<file path="config.mk">
export PLATFORM = ihp-sg13g2
export DESIGN_NAME = spi_txn_ctrl
export DESIGN_NICKNAME = d
export VERILOG_FILES = /design/src/rtl/spi_txn_ctrl.sv
export SDC_FILE = /design/constraint.sdc
export NUM_CORES = 1
export LEC_CHECK = 0
export ABC_AREA = 1
export BUFFER_PORTS_ARGS = -buffer_cell sg13g2_buf_2
export CELL_PAD_IN_SITES_DETAIL_PLACEMENT = 0
export CELL_PAD_IN_SITES_GLOBAL_PLACEMENT = 1
export CORE_MARGIN = 22
export CORE_UTILIZATION = 43
export CTS_CLUSTER_DIAMETER = 150
export DETAILED_ROUTE_END_ITERATION = 16
export PLACE_DENSITY_LB_ADDON = 0.25
export SKIP_LAST_GASP = 1
export SYNTH_ARGS = -nofsm -noshare
export SYNTH_HDL_FRONTEND = slang
export SYNTH_SLANG_ARGS = --single-unit
</file>
<file path="constraint.sdc">
create_clock -name clk -period 3.7 [get_ports clk]
set_input_delay 0.37 -clock clk [delete_from_list [all_inputs] [get_ports clk]]
set_output_delay 0.37 -clock clk [all_outputs]
set_load 0.02 [all_outputs]
</file>
<file path="src/rtl/spi_txn_ctrl.sv">
// -----------------------------------------------------------------------------
// spi_txn_ctrl
//
// Multi-byte transaction controller that sits in front of a byte-level SPI
// master. It accepts a request of 1..MAX_BYTES bytes and feeds the bytes one at
// a time over the tx_data/tx_valid/tx_done handshake. It collects the MISO
// byte returned for each byte sent, and returns the whole receive buffer on a
// valid/ready response port. Bytes are presented back-to-back so that the
// master keeps chip select asserted for the whole transaction.
//
// Optional feature: define SPI_TXN_TIMEOUT_EN to build a per-byte watchdog
// (TIMEOUT_CYCLES). When it is not defined, SEND waits indefinitely for
// m_tx_done.
//
// Ports
//   clk, rst     : single clock; asynchronous active-high reset
//   req_valid    : request present (sampled only in IDLE)
//   req_ready    : high only in IDLE
//   req_len      : number of bytes to transfer (1..MAX_BYTES; others rejected)
//   req_wdata    : TX bytes, byte i at [8i+7:8i], byte 0 sent first
//   rsp_valid    : response present (RESP state)
//   rsp_ready    : response accepted
//   rsp_len      : bytes actually completed
//   rsp_rdata    : RX bytes, same packing as req_wdata, unused bytes zero
//   rsp_err      : bad length or watchdog expiry
//   m_tx_data    : byte to the SPI master
//   m_tx_valid   : byte pending to the SPI master
//   m_tx_done    : one-cycle pulse, master finished the current byte
//   m_rx_data    : received byte, valid in the m_tx_done cycle
//   busy         : controller not in IDLE
// -----------------------------------------------------------------------------
module spi_txn_ctrl #(
  parameter int MAX_BYTES      = 8,
  parameter int LEN_W          = $clog2(MAX_BYTES + 1),
  parameter int TIMEOUT_CYCLES = 1024
) (
  input  logic                   clk,
  input  logic                   rst,
  input  logic                   req_valid,
  output logic                   req_ready,
  input  logic [LEN_W-1:0]       req_len,
  input  logic [8*MAX_BYTES-1:0] req_wdata,
  output logic                   rsp_valid,
  input  logic                   rsp_ready,
  output logic [LEN_W-1:0]       rsp_len,
  output logic [8*MAX_BYTES-1:0] rsp_rdata,
  output logic                   rsp_err,
  output logic [7:0]             m_tx_data,
  output logic                   m_tx_valid,
  input  logic                   m_tx_done,
  input  logic [7:0]             m_rx_data,
  output logic                   busy
);

  localparam int               IDX_W   = (MAX_BYTES > 1) ? $clog2(MAX_BYTES) : 1;
  localparam logic [LEN_W-1:0] MAX_LEN = LEN_W'(MAX_BYTES);

  typedef enum logic [1:0] {
    IDLE,
    SEND,
    RESP
  } state_t;

  state_t state;
  state_t state_next;

  logic [MAX_BYTES-1:0][7:0] tx_buf;
  logic [MAX_BYTES-1:0][7:0] rx_buf;
  logic [LEN_W-1:0]          len;
  logic [IDX_W-1:0]          idx;

  logic accept;
  logic bad_len;
  logic last_byte;
  logic expire;

  assign accept  = (state == IDLE) && req_valid;
  assign bad_len = (req_len == '0) || (req_len > MAX_LEN);

  // Compare at LEN_W bits so a full-length transfer (len == MAX_BYTES) does
  // not wrap the index arithmetic.
  assign last_byte = ((LEN_W'(idx) + LEN_W'(1)) == len);

  assign rsp_rdata = rx_buf;

`ifdef SPI_TXN_TIMEOUT_EN
  localparam int               TMO_W    = (TIMEOUT_CYCLES > 1) ? $clog2(TIMEOUT_CYCLES) : 1;
  localparam logic [TMO_W-1:0] TMO_LAST = TMO_W'(TIMEOUT_CYCLES - 1);

  logic [TMO_W-1:0] tmo;

  // m_tx_done in the expiry cycle takes priority: the byte completes normally.
  assign expire = (state == SEND) && !m_tx_done && (tmo == TMO_LAST);

  // Cleared whenever a byte is first presented; counts SEND cycles waiting
  // for m_tx_done. Expiry leaves SEND, so the counter never wraps.
  always_ff @(posedge clk or posedge rst) begin
    if (rst) begin
      tmo <= '0;
    end else if (accept || ((state == SEND) && m_tx_done)) begin
      tmo <= '0;
    end else if (state == SEND) begin
      tmo <= tmo + 1'b1;
    end
  end
`else
  assign expire = 1'b0;

  // TIMEOUT_CYCLES is kept for drop-in instantiation; no watchdog is built.
  logic unused_tmo_cfg;
  assign unused_tmo_cfg = ^TIMEOUT_CYCLES;
`endif

  // State register
  always_ff @(posedge clk or posedge rst) begin
    if (rst) begin
      state <= IDLE;
    end else begin
      state <= state_next;
    end
  end

  // Next-state logic
  always_comb begin
    state_next = state;
    unique case (state)
      IDLE: begin
        if (req_valid) begin
          state_next = bad_len ? RESP : SEND;
        end
      end
      SEND: begin
        if ((m_tx_done && last_byte) || expire) begin
          state_next = RESP;
        end
      end
      RESP: begin
        if (rsp_ready) begin
          state_next = IDLE;
        end
      end
      default: state_next = IDLE;
    endcase
  end

  // Output decode
  always_comb begin
    req_ready  = 1'b0;
    busy       = 1'b1;
    m_tx_valid = 1'b0;
    m_tx_data  = '0;
    rsp_valid  = 1'b0;
    unique case (state)
      IDLE: begin
        req_ready = 1'b1;
        busy      = 1'b0;
      end
      SEND: begin
        m_tx_valid = 1'b1;
        m_tx_data  = tx_buf[idx];
      end
      RESP: begin
        rsp_valid = 1'b1;
      end
      default: begin
        busy = 1'b0;
      end
    endcase
  end

  // Transaction datapath: request latch, byte index, RX buffer and the
  // response fields, which stay frozen for the whole of RESP.
  always_ff @(posedge clk or posedge rst) begin
    if (rst) begin
      tx_buf  <= '0;
      rx_buf  <= '0;
      len     <= '0;
      idx     <= '0;
      rsp_len <= '0;
      rsp_err <= 1'b0;
    end else if (accept) begin
      tx_buf  <= req_wdata;
      len     <= req_len;
      rx_buf  <= '0;
      idx     <= '0;
      rsp_len <= '0;
      rsp_err <= bad_len;
    end else if (state == SEND) begin
      if (m_tx_done) begin
        rx_buf[idx] <= m_rx_data;
        if (last_byte) begin
          rsp_len <= len;
          rsp_err <= 1'b0;
        end else begin
          idx <= idx + 1'b1;
        end
      end else if (expire) begin
        // idx equals the number of bytes already completed.
        rsp_len <= LEN_W'(idx);
        rsp_err <= 1'b1;
      end
    end
  end

endmodule
</file>
<file path="ihp-sg13g2_excerpts/config.mk">
# Some lines of ihp-sg13g2/config.mk
# A value set with ?= is a default, which the design's own settings replace.
export DONT_USE_CELLS += \
sg13g2_lgcp_1 \
sg13g2_sighold \
sg13g2_slgcp_1 \
sg13g2_dfrbp_2
export CORE_MARGIN ?= 17.5
export PLACE_DENSITY ?= 0.65
export MIN_ROUTING_LAYER    ?= Metal2
export MAX_ROUTING_LAYER    ?= Metal5
</file>
<file path="ihp-sg13g2_excerpts/tech.lef">
# Some lines of ihp-sg13g2/lef/sg13g2_tech.lef
LAYER Metal1
  TYPE ROUTING ;
  DIRECTION HORIZONTAL ;
  PITCH 0.42 ;
  WIDTH 0.16 ;
END Metal1
LAYER Metal2
  TYPE ROUTING ;
  DIRECTION VERTICAL ;
  PITCH 0.48 ;
  WIDTH 0.20 ;
END Metal2
LAYER Metal3
  TYPE ROUTING ;
  DIRECTION HORIZONTAL ;
  PITCH 0.42 ;
  WIDTH 0.20 ;
END Metal3
LAYER Metal4
  TYPE ROUTING ;
  DIRECTION VERTICAL ;
  PITCH 0.48 ;
  WIDTH 0.20 ;
END Metal4
LAYER Metal5
  TYPE ROUTING ;
  DIRECTION HORIZONTAL ;
  PITCH 0.42 ;
  WIDTH 0.20 ;
END Metal5
# Some lines of ihp-sg13g2/lef/sg13g2_stdcell.lef
SITE CoreSite
  CLASS CORE ;
  SIZE 0.48 BY 3.78 ;
END CoreSite
</file>
<file path="ihp-sg13g2_excerpts/setRC.tcl">
# Some lines of ihp-sg13g2/setRC.tcl
# kohm/um and pF/um, for estimates until the routed wires are extracted.
set_layer_rc -layer Metal2 -resistance 2.53519E-03 -capacitance 1.69121E-04
set_layer_rc -layer Metal3 -resistance 1.54329E-03 -capacitance 1.82832E-04
set_layer_rc -layer Metal4 -resistance 6.31424E-04 -capacitance 1.66454E-04
set_layer_rc -layer Metal5 -resistance 6.84051E-04 -capacitance 8.57431E-05
set_wire_rc -signal -resistance 2.07259E-03 -capacitance 1.73072E-04
set_wire_rc -clock -resistance 2.48603E-03 -capacitance 1.44812E-04
</file>
<file path="ihp-sg13g2_excerpts/cells.lib">
/* Excerpt of the cell library that the flow read, with its values unchanged. It holds, for a
   selection of cell families, the type with the most total area after synthesis of run 1. It also
   covers part of the worst setup path after synthesis of run 1. Some of that path's arcs have their
   delay table, with only the index points near the path's slews and loads. Where several tables fit
   an arc's edges, the slowest sets its delay; tables that set no delay on this path are left out.
   The other tables are samples, cut to their first index points. Everything else is left out. */
/* ihp-sg13g2/lib/sg13g2_stdcell_typ_1p20V_25C.lib */
library (sg13g2_stdcell_typ_1p20V_25C) {
  delay_model : table_lookup;
  capacitive_load_unit (1,pf);
  leakage_power_unit : "1pW";
  time_unit : "1ns";
  voltage_unit : "1V";
  nom_temperature : 25;
  nom_voltage : 1.2;
  operating_conditions (sg13g2_stdcell_typ_1p20V_25C) {
    process : 1;
    temperature : 25;
    voltage : 1.2;
  }
  power_lut_template (POWER_7x7ds1) {
    variable_1 : input_transition_time;
    variable_2 : total_output_net_capacitance;
  }
  lu_table_template (TIMING_DELAY_7x7ds1) {
    variable_1 : input_net_transition;
    variable_2 : total_output_net_capacitance;
  }
  power_lut_template (passive_POWER_7x1ds1) {
    variable_1 : input_transition_time;
  }
  cell (sg13g2_a22oi_1) {
    area : 10.8486;
    pin (Y) {
      direction : "output";
      function : "!((A1*A2)+(B1*B2))";
      max_capacitance : 0.3;
      timing () {
        related_pin : "A1";
        timing_sense : negative_unate;
        timing_type : combinational;
        when : "(A2 * B1)";
        cell_fall (TIMING_DELAY_7x7ds1) {
          index_1 ("0.0186, 0.0966, 0.174");
          index_2 ("0.001, 0.0234, 0.039");
          values ( \
            "0.0444888, 0.13967, 0.203851", \
            "0.0760862, 0.181709, 0.246306", \
            "0.0964667, 0.219119, 0.286968" \
          );
        }
      }
    }
    pin (A1) {
      direction : "input";
      capacitance : 0.00310361;
    }
    pin (A2) {
      direction : "input";
      capacitance : 0.00309569;
    }
    pin (B1) {
      direction : "input";
      capacitance : 0.00303787;
    }
    pin (B2) {
      direction : "input";
      capacitance : 0.00301539;
    }
  }
  cell (sg13g2_and3_1) {
    area : 12.7008;
    pin (X) {
      direction : "output";
      function : "(A*B*C)";
      max_capacitance : 0.3;
      timing () {
        related_pin : "A";
        timing_sense : positive_unate;
        timing_type : combinational;
        cell_rise (TIMING_DELAY_7x7ds1) {
          index_1 ("0.0186, 0.0966");
          index_2 ("0.001, 0.0234, 0.039");
          values ( \
            "0.0899004, 0.165508, 0.209471", \
            "0.1217, 0.197818, 0.242069" \
          );
        }
      }
    }
    pin (A) {
      direction : "input";
      capacitance : 0.00253572;
    }
    pin (B) {
      direction : "input";
      capacitance : 0.00251441;
    }
    pin (C) {
      direction : "input";
      capacitance : 0.00252248;
    }
  }
  cell (sg13g2_buf_8) {
    area : 23.5872;
    pin (X) {
      direction : "output";
      function : "A";
      max_capacitance : 2.4;
      timing () {
        related_pin : "A";
        timing_sense : positive_unate;
        timing_type : combinational;
        cell_fall (TIMING_DELAY_7x7ds1) {
          index_1 ("0.0186, 0.0966, 0.174");
          index_2 ("0.001, 0.1872");
          values ( \
            "0.0630408, 0.128584", \
            "0.100198, 0.166951", \
            "0.124937, 0.193854" \
          );
        }
      }
    }
    pin (A) {
      direction : "input";
      capacitance : 0.00856578;
    }
  }
  cell (sg13g2_dfrbpq_1) {
    area : 48.9888;
    cell_leakage_power : 510.516;
    pin (Q) {
      direction : "output";
      function : "IQ";
      max_capacitance : 0.3;
      timing () {
        related_pin : "CLK";
        timing_sense : non_unate;
        timing_type : rising_edge;
        cell_fall (TIMING_DELAY_7x7ds1) {
          index_1 ("0.0186, 0.0966");
          index_2 ("0.001, 0.0234");
          values ( \
            "0.154285, 0.209118", \
            "0.191894, 0.246853" \
          );
        }
      }
    }
    pin (CLK) {
      direction : "input";
      capacitance : 0.00276968;
      internal_power () {
        rise_power (passive_POWER_7x1ds1) {
          index_1 ("0.0186, 0.0966");
          values ( \
            "0.0110468, 0.0106605" \
          );
        }
      }
    }
    pin (D) {
      direction : "input";
      capacitance : 0.00141962;
    }
    pin (RESET_B) {
      direction : "input";
      capacitance : 0.00508666;
    }
    ff (IQ,IQN) {
      clear : "RESET_B'";
      clocked_on : "CLK";
      next_state : "D";
    }
  }
  cell (sg13g2_inv_2) {
    area : 7.2576;
    pin (Y) {
      direction : "output";
      function : "!(A)";
      max_capacitance : 0.6;
      timing () {
        related_pin : "A";
        timing_sense : negative_unate;
        timing_type : combinational;
        cell_rise (TIMING_DELAY_7x7ds1) {
          index_1 ("0.0186, 0.0966");
          index_2 ("0.001, 0.0468");
          values ( \
            "0.0178818, 0.0843021", \
            "0.0336635, 0.126716" \
          );
        }
      }
    }
    pin (A) {
      direction : "input";
      capacitance : 0.00567488;
    }
  }
  cell (sg13g2_mux2_1) {
    area : 18.144;
    cell_leakage_power : 246.339;
    pin (X) {
      direction : "output";
      function : "(!S*A0)+(S*A1)";
      max_capacitance : 0.3;
      internal_power () {
        related_pin : "S";
        rise_power (POWER_7x7ds1) {
          index_1 ("0.0186, 0.0966, 0.174");
          index_2 ("0.001, 0.0234");
          values ( \
            "0.00907677, 0.00945737", \
            "0.00898543, 0.00934673", \
            "0.00895423, 0.00924473" \
          );
        }
      }
    }
    pin (A0) {
      direction : "input";
      capacitance : 0.00278055;
    }
    pin (A1) {
      direction : "input";
      capacitance : 0.00288461;
    }
    pin (S) {
      direction : "input";
      capacitance : 0.00505031;
    }
  }
  cell (sg13g2_nand2_1) {
    area : 7.2576;
    cell_leakage_power : 81.2456;
    pin (Y) {
      direction : "output";
      function : "!(A*B)";
      max_capacitance : 0.3;
      timing () {
        related_pin : "A";
        timing_sense : negative_unate;
        timing_type : combinational;
        cell_fall (TIMING_DELAY_7x7ds1) {
          index_1 ("0.0186, 0.0966, 0.174");
          index_2 ("0.001, 0.0234");
          values ( \
            "0.0301493, 0.124142", \
            "0.0529312, 0.165599", \
            "0.0657727, 0.201198" \
          );
        }
      }
    }
    pin (A) {
      direction : "input";
      capacitance : 0.00288593;
    }
    pin (B) {
      direction : "input";
      capacitance : 0.00297812;
    }
  }
  cell (sg13g2_o21ai_1) {
    area : 9.072;
    cell_leakage_power : 126.64;
    pin (Y) {
      direction : "output";
      function : "!((A1+A2)*B1)";
      max_capacitance : 0.3;
    }
    pin (A1) {
      direction : "input";
      capacitance : 0.00337155;
    }
    pin (A2) {
      direction : "input";
      capacitance : 0.0033406;
    }
    pin (B1) {
      direction : "input";
      capacitance : 0.00320963;
    }
  }
}
</file>
---- Yosys cells after proc, flatten, opt, wreduce, memory -nomap -nowiden ----
Index checks and enable logic that the tools add are counted.
word-level totals
  flip-flop bits (word level) ............. 142
  bits in latches ......................... 0
  RAM bits ................................ 0
  memory bits (read-only) ................. 0
  output and inout port bits .............. 81
  logic and storage cells ................. 77
  memories kept ........................... 0
cells by class
  $add $sub $neg .......................... 2
  $mul .................................... 0
  div/mod/pow operators ................... 0
  magnitude comparators ................... 3
  equality and inequality tests ........... 7
  shift operators ......................... 0
  muxes and demuxes ....................... 30
  bitwise operators ....................... 0
  reduce and logical (&&, ||, !) cells .... 14
operators with widths
  cell                                                        number
  2-to-1 mux 64 bit                                           3
  bitwise mux 64 bit                                          1
  binary-select mux 8 bit (select 3 bit)                      1
  demux 8 bit (select 3 bit)                                  1
  2-to-1 mux 8 bit                                            3
  2-to-1 mux 4 bit                                            4
  2-to-1 mux 3 bit                                            4
  AND reduction 3 bit                                         3
  2-to-1 mux 1 bit                                            8
  2-to-1 mux 2 bit                                            4
  != test 2 bit, second input constant                        4
  case mux 2 bit (3 select lines)                             1
  nonzero test 2 bit                                          3
  adder 3 x 1 -> 4 bit, second input constant                 1
  == test 4 bit                                               1
  > comparator 4 bit, second input constant                   1
  logical NOT 4 bit                                           1
  less-than comparator 3 x 4 -> 1 bit, second input constant  1
  adder 3 x 1 -> 3 bit, second input constant                 1
  >= comparator 3 x 1 -> 1 bit, second input constant         1
  logical AND 1 bit                                           3
  == test 2 x 1 -> 1 bit, second input constant               1
  == test 2 bit, second input constant                        1
  logical NOT 2 bit                                           1
  3 further kinds                                             3

---- Depth between registers and ports, before layout ----
Gate-level depths: netlist of run 1.
  depth after elaboration ................. 8
  depth in mapped cells ................... 11
  mapped depth without buffers ............ 10

---- Least setup slack after synthesis of run 1 ----
No wires, ideal clock.
  path kind ............................... register to output
  start point ............................. reg idx[0]
  end point ............................... out m_tx_data[6]
  arrival ................................. 0.932 ns
  required time ........................... 3.330 ns
  path slack .............................. 2.398 ns
  stages on the path, launching flop included .. 9
  path buffers ............................ 2
  cell sequence ........................... dfrbpq_1 -> buf_8 -> inv_2 -> nand2_1 -> inv_1 -> buf_1 -> a22oi_1 -> nand3_1 -> and3_1
between the ends
  word-level cells in the longest chain between the ends .. 3
RTL lines
  element                                 RTL line  text
  start: declaration                      70        logic [IDX_W-1:0] idx;
  start signal: assignment                195       idx <= idx + 1'b1;
  binary-select mux 8 bit (select 3 bit)  160       m_tx_data = tx_buf[idx];
  2-to-1 mux 8 bit (implied by the code)  160
  2-to-1 mux 8 bit                        153       unique case (state)
  end: declaration                        48        output logic [7:0] m_tx_data,
Every way passes these cells. The select of a mux whose other input is x is not followed.

---- Final worst setup path of run 1 ----
  start point ............................. reg idx[0]
  end point ............................... out m_tx_data[5]
Same word-level chain as after synthesis.

---- Cells and area after synthesis of run 1, for the excerpt's cell types ----
cells by type
  cell type         number  area (um^2)
  dfrbpq_1          142     6956.4
  mux2_1            65      1179.4
  o21ai_1           72      653.2
  nand2_1           89      645.9
  a22oi_1           24      260.4
  and3_1            3       38.1
  buf_8             1       23.6
  inv_2             2       14.5
  other types (14)  173     1415.2
  all cells         571     11186.7

---- Slew, load and delay along the worst setup path after synthesis of run 1 ----
No wires, ideal clock.
launch
  path kind ............................... register to output
  clock arrival at the launching flip-flop .. 0.0000 ns
arc by arc
  cell type  pins      edge in and out  slew at the input (ns)  fanout  load capacitance (pF)  arc delay (ns)  arrival at the output (ns)
  dfrbpq_1   CLK -> Q  rise -> fall     0.0000                  1       0.0084                 0.1635          0.1635
  buf_8      A -> X    fall -> fall     0.0358                  6       0.0256                 0.0799          0.2434
  inv_2      A -> Y    fall -> rise     0.0257                  3       0.0095                 0.0321          0.2755
  nand2_1    A -> Y    rise -> fall     0.0280                  4       0.0114                 0.0774          0.3529
  inv_1      A -> Y    fall -> rise     0.0802                  7       0.0207                 0.1084          0.4613
  buf_1      A -> X    rise -> rise     0.0982                  10      0.0298                 0.1674          0.6288
  a22oi_1    A1 -> Y   rise -> fall     0.1296                  1       0.0028                 0.0941          0.7228
  nand3_1    A -> Y    fall -> rise     0.0658                  1       0.0025                 0.0451          0.7679
  and3_1     A -> X    rise -> rise     0.0429                  1       0.0200                 0.1641          0.9320
end of the path
  arrival ................................. 0.9320 ns
  required time ........................... 3.3300 ns
  path slack .............................. 2.3980 ns

==> reports/qor.csv, run 1 <==
metric,value,unit
synth warn,1,
post-route ant nets,0,
Area growth syn-to-layout,28.7,%
Final Util,56.4,%
Flop pwr share,49.8,%
number of diodes,0,
Leak,798,nW
Metal3 usage,14.2,%
WL Metal2,13000,um
Int Power,0.00452,W
xor and xnor area share after synthesis,0.519,%
CTS H-Tree Depth,5,
Slew @ Worst Pin,0.518,ns
outcome,"complete, but fails checks",
routed wl Metal3,12500,um
num rows,42,
Post-CTS Resized,0,
Metal2 Track Usage GR,19.1,%
syn nets,652,
hold buffers post-CTS,0,
starting DRC count in detailed routing,198,
Synth area leader,dfrbpq_1,
Die W,205,um
final worst path period need,2.23,ns
Fin Setup TNS,0,ns
dpl hpwl,20000,um
"Seq/Total Area, Yosys",62.2,%
failing checks,max-fanout violations,
Synth Register Bits,142,
global route overflow,0,
main combinational cell family by area after synthesis,simple AND/OR/NAND/NOR gates,
Min-Delay Path Depth,3,
synth unique cells,22,
initial antenna violation count,0,
leading post-synthesis cells by cell area,"dfrbpq_1, mux2_1, o21ai_1",
Via density,5.86,
Avg Inst Size Synth,19.6,um^2
Max Freq,449,MHz
Max Cap Viol,0,
Hold WC Path Type,input port to register,
GR peak layer,Metal2,
design area,0.0144,mm^2
Rel. slew slack,79.3,%
CP startpoint,idx[0],
worst endpoint required time,3.33,ns
share of layout cells above drive strength 1,28.2,%
Final nets,892,
CTS Buf Count,49,
die area,0.0421,mm^2
r2r startpoint,state[1],
Clock Path Buffers,3,
multiplexer share of the synthesized area,10.5,%
Residual DRC,0,
setup repair after global routing missed its margin,false,
dpl cells,760,
max-fanout violation count,1,
WP data arrival,1.86,ns
Tap Count,0,
Final Hold Fails,0,
worst reg-to-reg path cell count,8,
TritonCTS clock tree,done,
vias,4819,
wire per inst,31.3,um
fin crit share,60.2,%
final setup skew,0.0146,ns
clk root buf,buf_8,
Logic pwr share,18.7,%
PwrDens,404,mW/mm^2
first-pass GRT wire length,38800,um
Worst-Skew Late Latency,0.38,ns
power share of the clock group,31.6,%
final std cells w/o fill,823,
Crit Path Max Fanout,7,
Die Y-Extent,205,um
GPL Wtd Cong,0.575,
core box area,0.0255,mm^2
Simple-Gate Fraction of Synth Area,12.3,%
total length of routed wires,25700,um
Compound-Gate Fraction of Synth Area,9.71,%
crit start category,register,
HP Start,m_rx_data[4],
Post-Synthesis Cells,571,
type of the worst setup path,register to output pin,
max-slew violations,0,
largest net degree at the start of global routing,17,
clock transition at the registers of the reported paths,0.03,ns
Ports,162,
drt first pass iters,4,
top-area cell type share of the netlist area,62.2,%
dpl ws,1.75,ns
Metal4 Wirelength,288,um
Post-Syn Area,0.0112,mm^2
Worst VDD drop,4.12,mV
vias in the first global route,5386,
Sw Pwr,0.00131,W
placed cell area,0.0128,mm^2
crit path capture type,output pin,
clk sink count,142,
initial cell density of the core,43.8,%
Filler cells,1377,
I/O Buffers,161,
Setup-failing EPs final,0,
Global Route Metal4 Usage,0,%
GRT Total Usage,8.20,%
setup ws final,1.47,ns
Switching Share,22.4,%
setup bufs post-CTS,0,
==> worst max-delay path: stages, from the launching register on <==
cell      delay (ns)
dfrbpq_1        0.26
nand2_1         0.16
inv_1           0.13
buf_1           0.21
buf_1           0.23
a22oi_1         0.10
nand3_1         0.10
nand2_1         0.07
a21oi_1         0.11
buf_2           0.13
==> logic make-up (layout without fill, tap and decap cells) <==
logic type | count (synthesis) | after routing
AND/OR/NAND/NOR | 168 | 168
flip-flops | 142 | 142
AO/OA/AOI/OAI | 112 | 112
buffers and inverters | 80 | 332
multiplexers | 65 | 65
XOR/XNOR | 4 | 4
==> state kept, by name, indices dropped and copies added, names as in the netlist <==
register and count:
idx 3, len 4, rsp_err 1, rsp_len 4
rsp_rdata 64, state 2, tx_buf 64
==> metrics by stage <==
stage,hold WS (ns),power [W]
3_5_place_dp,0.279,0.00400
4_1_cts,0.149,0.00585
2_1_floorplan,0.285,0.00364
5_1_grt,0.118,0.00607
6_report,0.177,0.00582
3_3_place_gp,0.277,0.00398
==> cells in the final DEF, fill, tap and decap left out <==
cell type / instances
buf_2: 162
dfrbpq_1: 142
nand2_1: 89
o21ai_1: 72
inv_1: 66
mux2_1: 65
buf_1: 52
nand3_1: 36
buf_8: 33
a22oi_1: 24
buf_16: 16
nor2_1: 14
a21oi_1: 11
nor2_2: 9
nand2_2: 9
nand2b_1: 6
a221oi_1: 5
xor2_1: 3
and3_1: 3
inv_2: 2
nor2b_1: 2
xnor2_1: 1
inv_4: 1
==> power by group through the flow <==
stage          combinational, W  clock [W]  sequential [W]
5_1_grt                 0.00119    0.00194         0.00294
2_1_floorplan          0.000732          0         0.00291
4_1_cts                 0.00109    0.00185         0.00290
3_3_place_gp            0.00107          0         0.00291
3_5_place_dp            0.00109          0         0.00292
6_report                0.00109    0.00184         0.00290
==> cells in the mapped netlist <==
master and number:
a22oi_1 24, inv_1 52, buf_1 13, dfrbpq_1 142
xor2_1 3, and3_1 3, nand2_1 89, nand3_1 36
nor2_2 9, a21oi_1 11, xnor2_1 1, nand2b_1 6
o21ai_1 72, nor2b_1 2, nand2_2 9, nor2_1 14
buf_2 11, inv_2 2, inv_4 1, buf_8 1
a221oi_1 5, mux2_1 65
==> layer usage <==
| layer | part of all wire [%] | vias up |
|---|---|---|
| Metal1 | - | 2535 |
| Metal2 | 50 | 2238 |
| Metal5 | 0 | - |
| Metal3 | 49 | 46 |
| Metal4 | 1.1 | 0 |
==> area by class of cell <==
class | instances | area [um^2] | area share, %
Clock buffer | 49 | 1500 | 10.4
Sequential cell | 142 | 6960 | 48.3
Clock inverter | 14 | 76.2 | 0.529
Timing Repair Buffer | 214 | 1850 | 12.8
Multi-Input combinational cell | 349 | 3710 | 25.7
Inverter | 55 | 308 | 2.14
==> final timing paths <==
check | endpoint | slack (ns)
worst max register to register | tx_buf[34] | 1.83
max in group asynchronous | tx_buf[5] | 2.31
worst min-delay path | rsp_rdata[60] | 0.18
worst min register to register | rsp_len[0] | 0.29
min in group asynchronous | tx_buf[39] | 0.32
worst max-delay path | m_tx_data[5] | 1.47
(Power assumes the default switching activity.)
==> inputs of run 2 (changes only) <==
--- a/config.mk
+++ b/config.mk
@@ -10,7 +10,7 @@
 export CELL_PAD_IN_SITES_DETAIL_PLACEMENT = 0
 export CELL_PAD_IN_SITES_GLOBAL_PLACEMENT = 1
 export CORE_MARGIN = 22
-export CORE_UTILIZATION = 43
+export CORE_UTILIZATION = 39
 export CTS_CLUSTER_DIAMETER = 150
 export DETAILED_ROUTE_END_ITERATION = 16
 export PLACE_DENSITY_LB_ADDON = 0.25
==> constraint.sdc (replaced) <==
create_clock -name clk -period 1.86 [get_ports clk]
set_input_delay 0.186 -clock clk [delete_from_list [all_inputs] [get_ports clk]]
set_output_delay 0.186 -clock clk [all_outputs]
set_load 0.02 [all_outputs]
==> run 2 against run 1 <==
The flow still finishes with violations (max-fanout violations). Non-clock buffer count grew 59. Total power is 100% higher. Global-route usage decreased by 0.31 points. Register-to-register slack worse by 1.5 ns. Die area grew 8.0%. Worst setup slack got worse by 1.3 ns.
==> reports/qor.csv, run 2 (synthesis results as in run 1) <==
metric,value,unit,change
outcome,"complete, but fails checks",,unchanged
failing checks,max-fanout violations,,unchanged
Residual DRC,0,,unchanged
Setup-failing EPs final,0,,unchanged
Sw Pwr,0.00263,W,was 0.00131 W
clock transition at the registers of the reported paths,0.03,ns,about the same
power share of the clock group,31.4,%,was 31.6%
most frequent cells in the layout,"buf_2, dfrbpq_1, nand2_1",,unchanged
clk sink count,142,,unchanged
Logic pwr share,19.2,%,was 18.7%
Rel. slew slack,84.1,%,was 79.3%
Final Hold Fails,0,,unchanged
CTS H-Tree Depth,5,,unchanged
Worst VDD drop,12.2,mV,was 4.12 mV
cell chain of the critical path,buf_1 > buf_1 > buf_1 > nand3_1 > and3_1 > buf_2,,was nand2_1 > inv_1 > buf_1 > buf_1 > a22oi_1 > nand3_1 > nand2_1 > a21oi_1 > buf_2
CTS Buf Count,49,,unchanged
GRT Total Usage,7.88,%,was 8.20%
Die Y-Extent,213,um,was 205 um
I/O Buffers,161,,unchanged
largest net degree at the start of global routing,17,,unchanged
Ports,162,,unchanged
vias,5061,,was 4819
"commonest non-fill, non-tap cell in the layout",buf_2,,unchanged
Area growth syn-to-layout,37.0,%,was 28.7%
num rows,44,,was 42
drt first pass iters,4,,unchanged
Die W,213,um,was 205 um
share of layout cells above drive strength 1,27.9,%,was 28.2%
global route overflow,0,,unchanged
slowest CP cell,buf_1,,was dfrbpq_1
final setup skew,0.0121,ns,was 0.0146 ns
crit path capture type,output pin,,unchanged
starting DRC count in detailed routing,191,,was 198
final std cells w/o fill,882,,was 823
worst endpoint required time,1.67,ns,was 3.33 ns
Switching Share,22.5,%,was 22.4%
Worst-Skew Late Latency,0.38,ns,about the same
R2R setup slack,0.38,ns,was 1.83 ns
core box area,0.0281,mm^2,was 0.0255 mm^2
CP bufs+invs,4,,unchanged
clk root buf,buf_8,,unchanged
Crit Path Max Fanout,8,,was 7
Slew @ Worst Pin,0.400,ns,was 0.518 ns
vias in the first global route,5598,,was 5386
Flop pwr share,49.4,%,was 49.8%
fin crit share,92.9,%,
Filler cells,1520,,was 1377
TritonCTS clock tree,done,,unchanged
type of the worst setup path,register to output pin,,unchanged
PwrDens,763,mW/mm^2,was 404 mW/mm^2
final worst path period need,1.73,ns,
dpl cells,768,,was 760
initial cell density of the core,39.8,%,was 43.8%
setup repair after global routing missed its margin,true,,was false
total length of routed wires,26500,um,was 25700 um
post-route ant nets,0,,unchanged
dpl hpwl,20200,um,was 20000 um
wire per inst,30.0,um,was 31.3 um
Leak,919,nW,was 798 nW
Clock Path Buffers,3,,unchanged
multi-input logic area,0.00371,mm^2,about the same
Top delay family on crit path,buffers and inverters,,unchanged
GPL Wtd Cong,0.564,,was 0.575
Tap Count,0,,unchanged
WP data arrival,1.54,ns,was 1.86 ns
Max Freq,579,MHz,
die area,0.0455,mm^2,was 0.0421 mm^2
Via density,5.74,,was 5.86
max incr delay on CP,0.23,ns,was 0.26 ns
Final Hold Slack,0.0128,ns,was 0.177 ns
initial antenna violation count,0,,unchanged
first-pass GRT wire length,40100,um,was 38800 um
CP most frequent cell,buf_1,,
Max Cap Viol,0,,unchanged
crit start category,register,,unchanged
Hold WC Path Type,input port to register,,unchanged
Fin Setup TNS,0,ns,unchanged
Int Power,0.00906,W,was 0.00452 W
max-fanout violation count,1,,unchanged
max-slew violations,0,,unchanged
number of diodes,0,,unchanged
Final nets,951,,was 892
Seq. cell area,0.00696,mm^2,unchanged
## run 2: what timing repair did
action	in CTS	in global routing
cloned	0	0
setup buffers	0	0
hold buffers	46	5
setup endpoints to repair	2	7
hold endpoints to repair	46	5
resized for setup	1	6
## run 2: through the flow
| stage | setup slack (ns) | util, % | power [W] | instance area (um^2) |
|---|---|---|---|---|
| after floorplan | 0.229 | - | 0.00723 | 11200 |
| after global placement | 0.399 | 45.9 | 0.00794 | 12900 |
| after detailed placement | 0.352 | 45.9 | 0.00798 | 12900 |
| after CTS | 0.00450 | 54.2 | 0.0117 | 15200 |
| after global routing | -0.00594 | 54.5 | 0.0122 | 15300 |
| final | 0.132 | 54.5 | 0.0117 | 15300 |
## run 2: layout make-up
class	instances	area share, %
Clock buffer	49	9.82
Clock inverter	14	0.497
Inverter	55	2.06
Multi-Input combinational cell	349	24.2
Sequential cell	142	45.4
Timing Repair Buffer	273	18.0
## run 2: per-layer routing
| metal | vias to the layer above | global-route usage [%] | part of all wire [%] | routed length, um |
|---|---|---|---|---|
| Metal2 | 2368 | 18.4 | 50 | 13400 |
| Metal4 | 0 | 0 | 0.48 | 127 |
| Metal3 | 29 | 13.6 | 49 | 13000 |
| Metal1 | 2664 | - | - | - |
| Metal5 | - | 0 | 0 | 0 |
## run 2: power groups by stage
stage,combinational (W),clock [W],sequential (W)
3_5_place_dp,0.00217,0,0.00581
5_1_grt,0.00246,0.00387,0.00585
2_1_floorplan,0.00146,0,0.00577
4_1_cts,0.00224,0.00372,0.00578
3_3_place_gp,0.00214,0,0.00580
6_report,0.00224,0.00368,0.00578
## run 2: path summary, 6_finish.rpt
kind | startpoint | end | cells after the start
hold / removal | req_wdata[23] | tx_buf[23] | 2
max in group asynchronous | rst | tx_buf[48] | 5
setup / recovery | idx[2] | m_tx_data[1] | 6
hold reg to reg | rsp_len[1] | rsp_len[1] | 2
min in group asynchronous | rst | tx_buf[23] | 2
setup reg to reg | state[1] | tx_buf[49] | 7
## run 2: worst register-to-register path: cells and delay by family (launching register included)
kind                   cells  stage delay (ns)
flip-flops                 1             0.19
multiplexers               1             0.22
buffers and inverters      4             0.74
AND/OR/NAND/NOR            2             0.22
==> inputs of run 3 (changes only) <==
--- a/config.mk
+++ b/config.mk
@@ -13,7 +13,7 @@
 export CORE_UTILIZATION = 39
 export CTS_CLUSTER_DIAMETER = 150
 export DETAILED_ROUTE_END_ITERATION = 16
-export PLACE_DENSITY_LB_ADDON = 0.25
+export PLACE_DENSITY = 0.77
 export SKIP_LAST_GASP = 1
 export SYNTH_ARGS = -nofsm -noshare
 export SYNTH_HDL_FRONTEND = slang
==> run 3 against run 2 <==
The flow still finishes with violations (max-fanout violations). Hold slack better by 0.0018 ns. Combinational power about the same. Utilization down 1.7 points. Worst setup slack better by 0.0079 ns. Die area unchanged. Critical path type unchanged. Largest power group unchanged.
==> reports/qor.csv, run 3 (synthesis results as in run 1) <==
metric,value,unit,change
Top delay family on crit path,buffers and inverters,,unchanged
max-fanout violation count,1,,unchanged
CTS H-Tree Depth,5,,unchanged
dpl hpwl,20600,um,was 20200 um
Global Route Metal4 Usage,0,%,unchanged
GPL Wtd Cong,0.577,,was 0.564
placed cell area,0.0129,mm^2,about the same
vias,4958,,was 5061
GR peak layer,Metal2,,unchanged
largest net degree at the start of global routing,17,,unchanged
drt first pass iters,4,,unchanged
type of the worst setup path,register to output pin,,unchanged
core box area,0.0281,mm^2,unchanged
share of layout cells above drive strength 1,29.2,%,was 27.9%
overall power,0.0117,W,about the same
final worst path period need,1.72,ns,was 1.73 ns
outcome,"complete, but fails checks",,unchanged
crit start category,register,,unchanged
cell chain of the critical path,nor2_2 > buf_1 > a22oi_1 > nand3_1 > nand2_1 > a21oi_1 > buf_2,,was buf_1 > buf_1 > buf_1 > nand3_1 > and3_1 > buf_2
Setup-failing EPs final,0,,unchanged
"commonest non-fill, non-tap cell in the layout",buf_2,,unchanged
vias in the first global route,5501,,was 5598
num rows,44,,unchanged
final setup skew,0.0101,ns,was 0.0121 ns
initial antenna violation count,0,,unchanged
Max Freq,581,MHz,was 579 MHz
number of diodes,0,,unchanged
setup repair after global routing missed its margin,true,,unchanged
die area,0.0455,mm^2,unchanged
CP bufs+invs,2,,was 4
most frequent cells in the layout,"buf_2, dfrbpq_1, nand2_1",,unchanged
max incr delay on CP,0.24,ns,was 0.23 ns
Via density,5.82,,was 5.74
design area,0.0149,mm^2,was 0.0153 mm^2
Worst VDD drop,11.4,mV,was 12.2 mV
Final Util,52.9,%,was 54.5%
clk sink count,142,,unchanged
Metal2 Track Usage GR,18.4,%,about the same
R2R setup slack,0.41,ns,was 0.38 ns
WP data arrival,1.53,ns,was 1.54 ns
Area growth syn-to-layout,32.8,%,was 37.0%
max-slew violations,0,,unchanged
Die Y-Extent,213,um,unchanged
global route overflow,0,,unchanged
Worst-Skew Late Latency,0.37,ns,was 0.38 ns
Clock Path Buffers,3,,unchanged
Slew @ Worst Pin,0.435,ns,was 0.400 ns
Hold WC Path Type,input port to register,,unchanged
PwrDens,788,mW/mm^2,was 763 mW/mm^2
first-pass GRT wire length,40000,um,was 40100 um
crit path capture type,output pin,,unchanged
slowest CP cell,dfrbpq_1,,was buf_1
post-route ant nets,0,,unchanged
Final Hold Fails,0,,unchanged
Metal3 usage,13.6,%,about the same
failing checks,max-fanout violations,,unchanged
initial cell density of the core,39.8,%,unchanged
Rel. slew slack,82.6,%,was 84.1%
Fin Setup TNS,0,ns,unchanged
TritonCTS clock tree,done,,unchanged
GRT Total Usage,7.86,%,was 7.88%
Final nets,921,,was 951
worst endpoint required time,1.67,ns,about the same
Max Cap Viol,0,,unchanged
clock transition at the registers of the reported paths,0.03,ns,about the same
fin crit share,92.5,%,was 92.9%
Ports,162,,unchanged
Crit Path Max Fanout,8,,unchanged
starting DRC count in detailed routing,216,,was 191
total length of routed wires,26700,um,was 26500 um
Leak,936,nW,was 919 nW
I/O Buffers,161,,unchanged
clk root buf,buf_8,,unchanged
Tap Count,0,,unchanged
CTS Buf Count,49,,unchanged
setup bufs post-CTS,0,,unchanged
Residual DRC,0,,unchanged
wire per inst,31.3,um,was 30.0 um
Die W,213,um,unchanged
run 3: cell count changes in the layout (fill, tap and decap cells not counted), sizes merged:
cell	previous run	this run
buf	271	272
dlygate4sd3	51	20
run 3: per-layer routing:
| metal | vias to the layer above | routed length [um] |
|---|---|---|
| Metal1 | 2607 | - |
| Metal2 | 2295 | 13400 |
| Metal3 | 56 | 13000 |
| Metal4 | 0 | 381 |
| Metal5 | - | 0 |
run 3: layout make-up:
type / count / area [um^2]
repair buffers: 243 / 2300
flip-flops and latches: 142 / 6960
multi-input cells: 349 / 3710
clock buffers: 49 / 1500
inverters: 55 / 312
clock inverters: 14 / 76.2
fillers: 1553 / 13200
run 3: worst paths after layout:
check | startpoint | end | depth (start not counted)
min in group asynchronous | rst | tx_buf[42] | 3
max reg2reg | state[0] | tx_buf[60] | 7
min | req_wdata[13] | tx_buf[13] | 2
max | idx[0] | m_tx_data[2] | 7
max in group asynchronous | rst | tx_buf[54] | 5
min reg2reg | rsp_err | rsp_err | 2
run 3: worst register-to-register path, stage delays in order, from the launching register on:
cell,delay (ns)
dfrbpq_1,0.18
nor2_1,0.14
inv_1,0.06
nor2_1,0.26
buf_2,0.23
buf_8,0.12
buf_2,0.15
mux2_1,0.19
run 3: where the power goes:
part	total, W	internal (W)	switching (W)
clock network	0.00368	0.00257	0.00111
logic	0.00225	0.00107	0.00119
registers	0.00577	0.00542	0.000354
run 3: what timing repair did:
action,in CTS,in global routing
setup endpoints to repair,0,7
hold buffers,13,7
endpoints found under the hold margin,13,7
resized for setup,0,6
run 3: per-stage QoR:
stage / instances / setup WS [ns] / hold slack [ns]
global route: 852 / -0.00658 / -0.00231
detailed placement: 769 / 0.410 / 0.282
global placement: 769 / 0.410 / 0.279
floorplan: 571 / 0.229 / 0.285
CTS: 845 / 0.00238 / 0.000208
finish: 852 / 0.140 / 0.0147
